`src/rtl/seg7_status_pager.sv`:
```
// seg7_status_pager
//   Multi-channel status display engine. Shows one of NUM_CH packed binary
//   status values at a time, in decimal, on DIGITS active-low seven-segment
//   displays. A sequential double-dabble engine (LOAD, VAL_W x SHIFT, DONE)
//   refreshes the display continuously. A debounced key pulse on i_next
//   pages to the next channel and restarts the conversion.
//
// Ports
//   i_clk    system clock
//   i_rst_n  asynchronous active-low reset
//   i_val    NUM_CH*VAL_W packed values, channel k at [k*VAL_W +: VAL_W]
//   i_next   one-cycle page-advance pulse
//   o_seven  DIGITS*7 segments, digit d at [d*7 +: 7], gfedcba active-low
//   o_page   displayed channel index
//   o_valid  high once the first conversion has completed since reset
//
// Configuration macro
//   SEG7_PAGER_BLANK_EN  leading-zero blanking (digit 0 always shows a numeral)
module seg7_status_pager #(
    parameter int unsigned NUM_CH = 4,
    parameter int unsigned VAL_W  = 8,
    parameter int unsigned DIGITS = 4
) (
    input  logic                                           i_clk,
    input  logic                                           i_rst_n,
    input  logic [NUM_CH*VAL_W-1:0]                        i_val,
    input  logic                                           i_next,
    output logic [DIGITS*7-1:0]                            o_seven,
    output logic [((NUM_CH > 1) ? $clog2(NUM_CH) : 1)-1:0] o_page,
    output logic                                           o_valid
);

    function automatic logic [31:0] pow10(input int unsigned n);
        logic [31:0] r;
        r = 32'd1;
        for (int unsigned i = 0; i < n; i++) begin
            r = r * 32'd10;
        end
        return r;
    endfunction

    function automatic logic [6:0] seg_of(input logic [3:0] nib);
        logic [6:0] s;
        case (nib)
            4'd0:    s = 7'b1000000;
            4'd1:    s = 7'b1111001;
            4'd2:    s = 7'b0100100;
            4'd3:    s = 7'b0110000;
            4'd4:    s = 7'b0011001;
            4'd5:    s = 7'b0010010;
            4'd6:    s = 7'b0000010;
            4'd7:    s = 7'b1111000;
            4'd8:    s = 7'b0000000;
            4'd9:    s = 7'b0010000;
            default: s = 7'b1111111;
        endcase
        return s;
    endfunction

    localparam int unsigned PAGE_W   = (NUM_CH > 1) ? $clog2(NUM_CH) : 1;
    localparam int unsigned CNT_W    = (VAL_W > 1) ? $clog2(VAL_W) : 1;
    localparam int unsigned BCD_W    = 4 * DIGITS;
    localparam logic [31:0] MAX_DISP = pow10(DIGITS) - 32'd1;
    localparam logic [6:0]  SEG_BLANK = 7'b1111111;
    localparam logic [6:0]  SEG_DASH  = 7'b0111111;

    typedef enum logic [1:0] {
        LOAD,
        SHIFT,
        DONE
    } state_t;

    state_t             state;
    logic [VAL_W-1:0]   shreg;
    logic [BCD_W-1:0]   bcd;
    logic               ovf;
    logic [CNT_W-1:0]   cnt;

    logic [VAL_W-1:0]    ch_sel;
    logic [BCD_W-1:0]    bcd_adj;
    logic [DIGITS*7-1:0] seg_next;
    logic [PAGE_W-1:0]   page_inc;

    // Channel mux on the currently displayed page.
    always_comb begin
        ch_sel = '0;
        for (int unsigned k = 0; k < NUM_CH; k++) begin
            if (o_page == PAGE_W'(k)) begin
                ch_sel = i_val[k*VAL_W +: VAL_W];
            end
        end
    end

    always_comb begin
        if (o_page == PAGE_W'(NUM_CH - 1)) begin
            page_inc = '0;
        end else begin
            page_inc = o_page + 1'b1;
        end
    end

    // Double-dabble correction: any nibble >= 5 gets +3 before the shift.
    always_comb begin
        bcd_adj = bcd;
        for (int unsigned d = 0; d < DIGITS; d++) begin
            if (bcd[d*4 +: 4] >= 4'd5) begin
                bcd_adj[d*4 +: 4] = bcd[d*4 +: 4] + 4'd3;
            end
        end
    end

    // Segment codes for the finished BCD word, scanned from the top digit
    // down so that leading zeros can be recognised when blanking is built in.
`ifdef SEG7_PAGER_BLANK_EN
    logic lead;
`endif
    always_comb begin
        seg_next = '1;
`ifdef SEG7_PAGER_BLANK_EN
        lead = 1'b1;
`endif
        for (int unsigned i = 0; i < DIGITS; i++) begin
            if (ovf) begin
                seg_next[(DIGITS-1-i)*7 +: 7] = SEG_DASH;
            end else begin
`ifdef SEG7_PAGER_BLANK_EN
                if (bcd[(DIGITS-1-i)*4 +: 4] != 4'd0) begin
                    lead = 1'b0;
                end
                if (lead && (i != DIGITS - 1)) begin
                    seg_next[(DIGITS-1-i)*7 +: 7] = SEG_BLANK;
                end else begin
                    seg_next[(DIGITS-1-i)*7 +: 7] = seg_of(bcd[(DIGITS-1-i)*4 +: 4]);
                end
`else
                seg_next[(DIGITS-1-i)*7 +: 7] = seg_of(bcd[(DIGITS-1-i)*4 +: 4]);
`endif
            end
        end
    end

    always_ff @(posedge i_clk or negedge i_rst_n) begin
        if (!i_rst_n) begin
            state   <= LOAD;
            shreg   <= '0;
            bcd     <= '0;
            ovf     <= 1'b0;
            cnt     <= '0;
            o_seven <= '1;
            o_page  <= '0;
            o_valid <= 1'b0;
        end else if (i_next) begin
            // A page request aborts whatever is in flight (including a DONE
            // in this very cycle) so the display only ever jumps straight
            // from the old channel to the new one.
            o_page <= page_inc;
            state  <= LOAD;
        end else begin
            case (state)
                LOAD: begin
                    shreg <= ch_sel;
                    bcd   <= '0;
                    ovf   <= (32'(ch_sel) > MAX_DISP);
                    cnt   <= CNT_W'(VAL_W - 1);
                    state <= SHIFT;
                end
                SHIFT: begin
                    // BCD bits carried out of the top are dropped; ovf
                    // already flags every value that would need them.
                    bcd   <= {bcd_adj[BCD_W-2:0], shreg[VAL_W-1]};
                    shreg <= shreg << 1;
                    if (cnt == '0) begin
                        state <= DONE;
                    end else begin
                        cnt <= cnt - 1'b1;
                    end
                end
                DONE: begin
                    o_seven <= seg_next;
                    o_valid <= 1'b1;
                    state   <= LOAD;
                end
                default: state <= LOAD;
            endcase
        end
    end

endmodule

```
`config.mk`:
```
export PLATFORM = ihp-sg13g2
export DESIGN_NAME = seg7_status_pager
export DESIGN_NICKNAME = d
export VERILOG_FILES = /design/src/rtl/seg7_status_pager.sv
export SDC_FILE = /design/constraint.sdc
export NUM_CORES = 1
export LEC_CHECK = 0
export ABC_AREA = 1
export BUFFER_PORTS_ARGS = -buffer_cell sg13g2_buf_2
export CAP_MARGIN = 20
export CORE_MARGIN = 30
export CORE_UTILIZATION = 35
export CTS_BUF_LIST = sg13g2_buf_4 sg13g2_buf_8
export CTS_CLUSTER_SIZE = 8
export DETAILED_ROUTE_END_ITERATION = 8
export GPL_TIMING_DRIVEN = 0
export MAX_ROUTING_LAYER = Metal4
export RECOVER_POWER = 25
export SYNTH_ARGS = -nofsm -noshare
export SYNTH_HDL_FRONTEND = slang
export SYNTH_SLANG_ARGS = --single-unit
```
`constraint.sdc`:
```
create_clock -name i_clk -period 1.05 [get_ports i_clk]
set_input_delay 0.21 -clock i_clk [delete_from_list [all_inputs] [get_ports i_clk]]
set_output_delay 0.21 -clock i_clk [all_outputs]
set_load 0.005 [all_outputs]
```
## Word level (Yosys, flattened, before mapping)

Memory sizes are Yosys's and may differ from the RTL's. A register that Yosys moved wholly into a read port is not among the register bits.
Cells that the tools add are included.

| storage, ports and cells | value |
|---|---|
| flip-flop bits (word level) | 32 |
| ROM bits | 448 |
| input port bits | 35 |
| output and inout bits | 31 |
| memories | 4 |

Memories:

| name | depth | width | rd ports | clocked after Yosys merged registers in | wr ports | line | source |
|---|---|---|---|---|---|---|---|
| (name not given) | 16 | 7 | 1 | 1 | 0 | 44 | `case (nib)` |
| (name not given) | 16 | 7 | 1 | 1 | 0 | 44 |  |
| (name not given) | 16 | 7 | 1 | 1 | 0 | 44 |  |
| (name not given) | 16 | 7 | 1 | 1 | 0 | 44 |  |

| cells by class | value |
|---|---|
| $add $sub $neg | 6 |
| magnitude comparators | 4 |
| eq/ne operators | 7 |
| muxes and demuxes | 16 |
| bitwise logic cells | 1 |
| reduce and logical (&&, ||, !) cells | 11 |

Operators with widths:

| cell | count |
|---|---|
| 8-bit 2-to-1 mux | 4 |
| 16-bit one-hot mux with 2 select lines | 1 |
| 4-bit by 3-bit greater-or-equal comparator with 1-bit output, second input constant | 4 |
| 8-bit one-hot mux with 2 select lines | 1 |
| 4-bit by 2-bit adder with 4-bit output, second input constant | 3 |
| 4-bit 2-to-1 mux | 3 |
| 2-bit == test, second input constant | 3 |
| 2-bit 2-to-1 mux | 3 |
| 3-bit 2-to-1 mux | 2 |
| 3-bit one-hot mux with 2 select lines | 1 |
| 2-bit by 1-bit == test with 1-bit output, second input constant | 2 |
| 1-bit zero test | 4 |
| 2-bit zero test | 2 |
| 2-bit one-hot mux with 2 select lines | 1 |
| 2-bit AND reduction | 2 |
| 3-bit by 2-bit adder with 3-bit output, second input constant | 1 |
| 3-bit zero test | 1 |
| 3-bit inequality test, second input constant | 1 |
| 3-bit AND reduction | 1 |
| 3-bit by 1-bit subtractor with 3-bit output, second input constant | 1 |
| 2-bit by 1-bit adder with 2-bit output, second input constant | 1 |
| 2-bit inequality test, second input constant | 1 |
| 2-bit nonzero test | 1 |
| 1-bit NOT | 1 |

## Logic depth before layout (Yosys ltp)

Gate-level depths: netlist of the first run.

| depth | value |
|---|---|
| word-level depth | 6 |
| gate-level depth with buffers | 8 |

## Least setup slack after synthesis of the first run

OpenSTA, ideal clock, no wires.

| timing path | value |
|---|---|
| path kind | reg-to-reg |
| start | register state[0] |
| end | register bcd[6] |
| setup time | 128 ps |
| data arrival time | 682 ps |
| slack | 241 ps |
| stages on the path, launching flop included | 8 |
| buffers on the path | 1 |
| period minus slack after synthesis | 809 ps |
| cells stage by stage | dfrbpq_1 inv_4 nor2_1 nand2_2 inv_4 buf_8 nand2_1 o21ai_1 |

| on the way | value |
|---|---|
| cells in the longest elaborated chain, start to end | 3 |
| elaborated cells between the ends (all ways) | 5 |
| classes of those cells | 1 x eq/ne; 1 x mux; 3 x reduce/logical |

RTL lines:

| what | line | source |
|---|---|---|
| start, declared | 73 | `state_t state;` |
| start signal, assigned | 144 | `state <= LOAD;` |
| start signal, assigned | 157 | `state <= LOAD;` |
| start signal, assigned | 165 | `state <= SHIFT;` |
| 2-bit by 1-bit == test with 1-bit output or 2-bit zero test (tied branches) | 159 | `case (state)` |
| 2-bit nonzero test (no line) | n/a |  |
| 2-bit AND reduction (no line) | n/a |  |
| end signal, assigned | 170 | `bcd <= {bcd_adj[BCD_W-2:0], shreg[VAL_W-1]};` |
| end, declared | 75 | `logic [BCD_W-1:0] bcd;` |

Parallel ways exist; a longest one is shown, timed or not.
A chain may end at the register's enable or synchronous reset.

## Worst setup path in the final report of the first run

| timing path | value |
|---|---|
| start | register state[0] |
| end | register bcd[8] |

The elaborated chain is that of the path after synthesis.

==> results of run 1 <==
-- cell families after synthesis --
kind of cell	count (synthesis)	synth area share, %
compound gates	82	13.6
xor+xnor	5	1.25
buf+inv	73	8.79
flops	60	50.7
simple gates	190	25.7
-- what timing repair did --
action                                  in CTS  in global routing
endpoints found under the setup margin      43                 29
resized for setup                            7                  6
pin swaps                                    1                  2
setup buffers                                2                  1
-- cell type report --
type	instances	area [um2]
timing repair buffer	88	786
fill	1022	8980
buffer	9	132
clock buffer	17	392
sequential	60	2940
multi-input combinational	277	2360
inverter	64	377
clock inverter	4	21.8
-- through the flow --
step | area (um2) | hold slack (ns) | setup WS (ns) | instances | util (%)
floorplan | 5800 | 0.268 | 0.241 | 410 | -
global placement | 6390 | 0.272 | -0.177 | 475 | 40.0
detailed placement | 6540 | 0.286 | -0.241 | 495 | 40.9
CTS | 6980 | 0.0451 | 0.0287 | 518 | 43.7
global route | 7010 | 0.0301 | 0.00315 | 519 | 43.9
finish | 7010 | 0.0588 | 0.0805 | 519 | 43.9
-- report_power, final --
part           internal, mW  switching (mW)  total (mW)
Combinational          1.02            1.43        2.45
Sequential             4.20           0.346        4.55
Clock                  1.16           0.639        1.80
-- state kept, by name, summed over array words and instances (netlist names) --
name and flops:
o_page 2, bcd 16, o_seven 28, cnt 3, o_valid 1, state 2
shreg 8
-- synthesized netlist by cell type --
| cell | instances | area (um2) |
|---|---|---|
| nand2_1 | 113 | 820 |
| dfrbpq_1 | 60 | 2940 |
| inv_1 | 58 | 316 |
| o21ai_1 | 49 | 445 |
| nand3_1 | 33 | 299 |
| nor2_1 | 23 | 167 |
| a22oi_1 | 16 | 174 |
| a21oi_1 | 14 | 127 |
| nor2b_1 | 8 | 72.6 |
| nor2_2 | 5 | 54.4 |
| buf_8 | 3 | 70.8 |
| inv_2 | 3 | 21.8 |
| nand2_2 | 3 | 32.7 |
| nor3_1 | 3 | 27.2 |
| xor2_1 | 3 | 43.5 |
| a21oi_2 | 2 | 29.0 |
| buf_1 | 2 | 14.5 |
| buf_2 | 2 | 18.1 |
| buf_4 | 2 | 29.0 |
| inv_4 | 2 | 21.8 |
| nand2b_1 | 2 | 18.1 |
| xnor2_1 | 2 | 29.0 |
| a21o_1 | 1 | 12.7 |
| inv_8 | 1 | 18.1 |
-- per-layer routing --
metal / track usage [%] / vias up / wire [um]
Metal4: 0 / 0 / 199
Metal2: 12.3 / 1253 / 6850
Metal3: 8.24 / 48 / 5820
Metal1: - / 1587 / -
Metal5: - / - / 0
-- worst max-delay path by stage --
stage                  end  slack [ns]     start  cells past startpoint
6_report            bcd[8]        0.08  state[0]                      8
5_1_grt         o_seven[2]       0.003  state[0]                      8
4_1_cts             bcd[8]        0.03  state[0]                      8
3_5_place_dp    o_seven[4]       -0.24    i_next                      8
3_3_place_gp   o_seven[23]       -0.18   i_rst_n                      1
2_1_floorplan       bcd[6]        0.24  state[0]                      7
==> out/results.txt, run 1 <==
Post-CTS Hold Buffers - 0
Slew @ Worst Pin - 0.235 ns
clock slew at the register clock pins of the worst setup and hold paths - 0.03 ns
Worst R2R Setup Slack - 0.08 ns
Yosys cell types - 24
clock tree from TritonCTS - built
drt pass-1 iters - 4
Worst Path Arrival - 1.17 ns
RR Startpoint - state[0]
# port buffers - 65
Slew HR - 90.6%
number of global-route vias before repair - 3056
via/cell ratio - 5.56
unrepaired setup endpoints after global routing - no
status - complete, but fails checks
max-fanout violation count - 1
period utilization - 92.3%
via count - 2888
crit path max fanout - 8
Critical Path End Type - flip-flop
H-tree depth - 4
Power Density - 1250 mW/mm2
antenna cells - 0
YS warnings - 1
Cell Rows - 33
Worst Hold End - o_page[0]
clk buf depth - 2
Iter 0 DRT Violations - 105
max incr delay on CP - 0.21 ns
max cap viols - 0
GPL Wtd Cong - 0.703
crit path launch type - flip-flop
Post-layout nets - 552
Final ANT Viol Nets - 0
clock buffers created by TritonCTS - 17
largest net degree at the start of global routing - 17
tap cells - 0
most frequent cells in the layout - 112 x nand2_1, 71 x buf_2, 62 x inv_1, 58 x dfrbpq_1, 49 x o21ai_1
antenna violations before repair - 0
chip height - 189 um
Clock Latency Late Sink - 0.33 ns
Worst VDD drop - 14.5 mV
type of the worst setup path - reg2reg
most common cell after layout, fill and taps aside - nand2_1
worst-path cell with the longest stage delay - dfrbpq_2
gr usage total - 6.97%
Worst Skew - 0.00269 ns
Achievable Freq - 1.03 GHz
root buffer cell - buf_4
Initial Utilization - 36.3%
Setup Viol. Count Final - 0
Hold Path Stages - 2
Top delay family on crit path - buffers and inverters
leak pwr - 590 nW
post-synthesis net count - 445
synthesized area per cell - 14.1 um2
routed len/inst - 24.8 um
worst hold path type - in2reg
#FFs+latches synth - 60
GRT overflow - 0
Post-route DRC - 0
share of cells above drive strength 1 - 22.4%
setup TNS - 0 ns
die area - 0.0356 mm2
WL final - 12.9 mm
Total Power - 8.79 mW
Core Area - 0.0160 mm2
CTS sink count - 60
worst path buffer plus inverter count - 4
Final Hold Viols - 0
sequential share of the synthesized area - 50.7%
CP most frequent cell - inv_4
die width - 189 um
max-slew violations - 0
Tmin final - 0.969 ns
Reg-to-Reg End - bcd[8]
Cells after Synth - 410
crit-path cells - inv_4 -> nor2_2 -> nand2_2 -> inv_4 -> buf_8 -> buf_2 -> nand2_1 -> o21ai_1
IO Pins - 66
CP required - 1.25 ns
HP Start - i_next
DP HPWL - 10.3 mm
failing checks - max-fanout violations
first-pass GRT wire length - 20.2 mm
r2r worst-path depth - 8
Post-Syn Area - 0.00580 mm2
Area Growth Syn to Fin - 20.9%
Note: power is estimated with default switching activity, not from simulation.
==> run 2: changes to the inputs <==
- clock period: 1.05 -> 0.9 ns (I/O delays scaled with it)
==> out/results.txt, run 2 (synthesis gave the netlist of run 1 again) <==
Post-route DRC - 0 (unchanged)
Critical Path End Type - flip-flop
Metal4 Wirelength - 347 um (+74%)
Final ANT Viol Nets - 0 (unchanged)
Power Density - 1420 mW/mm2 (+13%)
Largest Register - o_seven
status - complete, but fails checks
GRT overflow - 0 (unchanged)
r2r worst-path depth - 8 (unchanged)
Area Growth Syn to Fin - 28.5%
Reg-to-Reg End - o_seven[18]
antenna cells - 0 (unchanged)
failing checks - max-fanout violations
Worst R2R Setup Slack - 0.02 ns (-0.06 ns)
most common cell after layout, fill and taps aside - nand2_1
hold slack - 0.0290 ns (-0.0298 ns)
Initial Utilization - 36.3% (unchanged)
worst hold path type - in2reg
chip height - 189 um (unchanged)
leak pwr - 576 nW (-2.4%)
Top Registers - o_seven: 28 flops, bcd: 16 flops, shreg: 8 flops
number of global-route vias before repair - 3093 (+1.2%)
max-slew violations - 0 (unchanged)
Total Power - 10.6 mW (+21%)
clock slew at the register clock pins of the worst setup and hold paths - 0.03 ns (about the same)
Worst Path Arrival - 1.09 ns (-0.08 ns)
clock buffers created by TritonCTS - 17 (unchanged)
Achievable Freq - 1.13 GHz (+10%)
GPL Wtd Cong - 0.703 (unchanged)
max cap viols - 0 (unchanged)
crit path max fanout - 8 (unchanged)
antenna violations before repair - 0 (unchanged)
Final Hold Viols - 0 (unchanged)
Post-layout nets - 566 (+2.5%)
max reg flops - 28 (unchanged)
via count - 2987 (+3.4%)
Iter 0 DRT Violations - 132 (+26%)
# port buffers - 65 (unchanged)
Core Area - 0.0160 mm2 (unchanged)
period utilization - 97.9% (+5.6 points)
WL final - 13.3 mm (+3.4%)
Hold Path Stages - 2 (unchanged)
Metal3 wire length - 5.88 mm (+0.98%)
via/cell ratio - 5.60 (+0.71%)
WL Metal2 - 7.09 mm (+3.5%)
RR Startpoint - state[0]
Clock Latency Late Sink - 0.33 ns (about the same)
Cell Rows - 33 (unchanged)
Worst VDD drop - 11.7 mV (-19%)
max-fanout violation count - 1 (unchanged)
CP required - 1.11 ns (-0.14 ns)
IO Pins - 66 (unchanged)
Placed Area - 0.00654 mm2 (unchanged)
Setup Viol. Count Final - 0 (unchanged)
first-pass GRT wire length - 20.5 mm (+1.3%)
clock tree from TritonCTS - built
Worst Skew - 0.00230 ns (-0.000394 ns)
crit path launch type - flip-flop
tap cells - 0 (unchanged)
type of the worst setup path - reg2reg
root buffer cell - buf_4
placed insts - 495 (unchanged)
share of cells above drive strength 1 - 27.8% (+5.4 points)
die area - 0.0356 mm2 (unchanged)
gr usage total - 7.05% (+0.086 points)
CTS sink count - 60 (unchanged)
Final Non-Filler Cells - 533 (+2.7%)
most frequent cells in the layout - 98 x nand2_1, 67 x buf_2, 58 x inv_1, 53 x dfrbpq_1, 49 x o21ai_1
H-tree depth - 4 (unchanged)
Final Cell Area - 0.00746 mm2 (+6.3%)
Slew HR - 90.7% (about the same)
die width - 189 um (unchanged)
DP HPWL - 10.3 mm (unchanged)
drt pass-1 iters - 4 (unchanged)
Slew @ Worst Pin - 0.234 ns (-0.00128 ns)
Worst Hold End - o_page[0]
routed len/inst - 25.0 um (+0.72%)
largest net degree at the start of global routing - 17 (unchanged)
clk buf depth - 2 (unchanged)
HP Start - i_next
unrepaired setup endpoints after global routing - yes
Tmin final - 0.881 ns (-0.0884 ns)
run 2: cell types whose count changed in the layout (fill, tap and decap cells not counted), moves of 3 or more:
cell      previous run  this run
buf_1               18        27
buf_16               0         4
buf_2               71        67
buf_4                6         3
buf_8               19        27
dfrbpq_1            58        53
dfrbpq_2             2         7
inv_1               62        58
nand2_1            112        98
nand2_2              4        18
nor2_1              22        19
nor2_2               6         9
run 2: routing by layer:
metal	part of all wire, %	GRT usage (%)	vias to the layer above
Metal1	-	-	1616
Metal4	2.6	0	0
Metal5	0	-	-
Metal2	53	12.6	1307
Metal3	44	8.26	64
run 2: area by class of cell:
cell class | instances | area [um2]
fill | 995 | 8530
sequential | 60 | 2950
multi-input combinational | 277 | 2420
timing repair buffer | 102 | 1060
clock buffer | 17 | 392
inverter | 64 | 392
buffer | 9 | 218
clock inverter | 4 | 21.8
run 2: worst max path at each step:
stage / from / to / slack (ns) / cells past startpoint
detailed placement: i_next / o_seven[4] / -0.36 / 8
floorplan: state[0] / bcd[6] / 0.09 / 7
global placement: i_rst_n / o_seven[23] / -0.30 / 1
global route: state[0] / o_seven[27] / -0.06 / 7
CTS: state[0] / o_seven[2] / -0.03 / 8
finish: state[0] / o_seven[18] / 0.02 / 8
run 2: repair_timing:
action	4_1_cts	5_1_grt
pin swaps	10	16
setup buffers	9	10
hold buffers	0	0
gates cloned	0	0
resized for setup	30	40
setup endpoints to repair	51	53
run 2: where the power goes:
| group | internal [mW] | switching (mW) |
|---|---|---|
| Sequential | 4.92 | 0.412 |
| Combinational | 1.40 | 1.77 |
| Clock | 1.35 | 0.755 |
run 2: worst max-delay path: stages, from the launching register on:
cell      delay, ns
dfrbpq_2       0.20
inv_4          0.03
nand3_1        0.08
buf_4          0.11
inv_4          0.06
buf_16         0.08
buf_16         0.07
nand3_1        0.07
o21ai_1        0.05
run 2: through the flow:
step | utilization, % | setup TNS (ns) | worst slack, ns
after floorplan | - | 0 | 0.0908
after global placement | 40.0 | -19.91 | -0.297
after detailed placement | 40.9 | -14.83 | -0.361
after CTS | 44.9 | -0.122 | -0.0251
after global routing | 46.6 | -1.05 | -0.0597
final | 46.6 | 0 | 0.0189
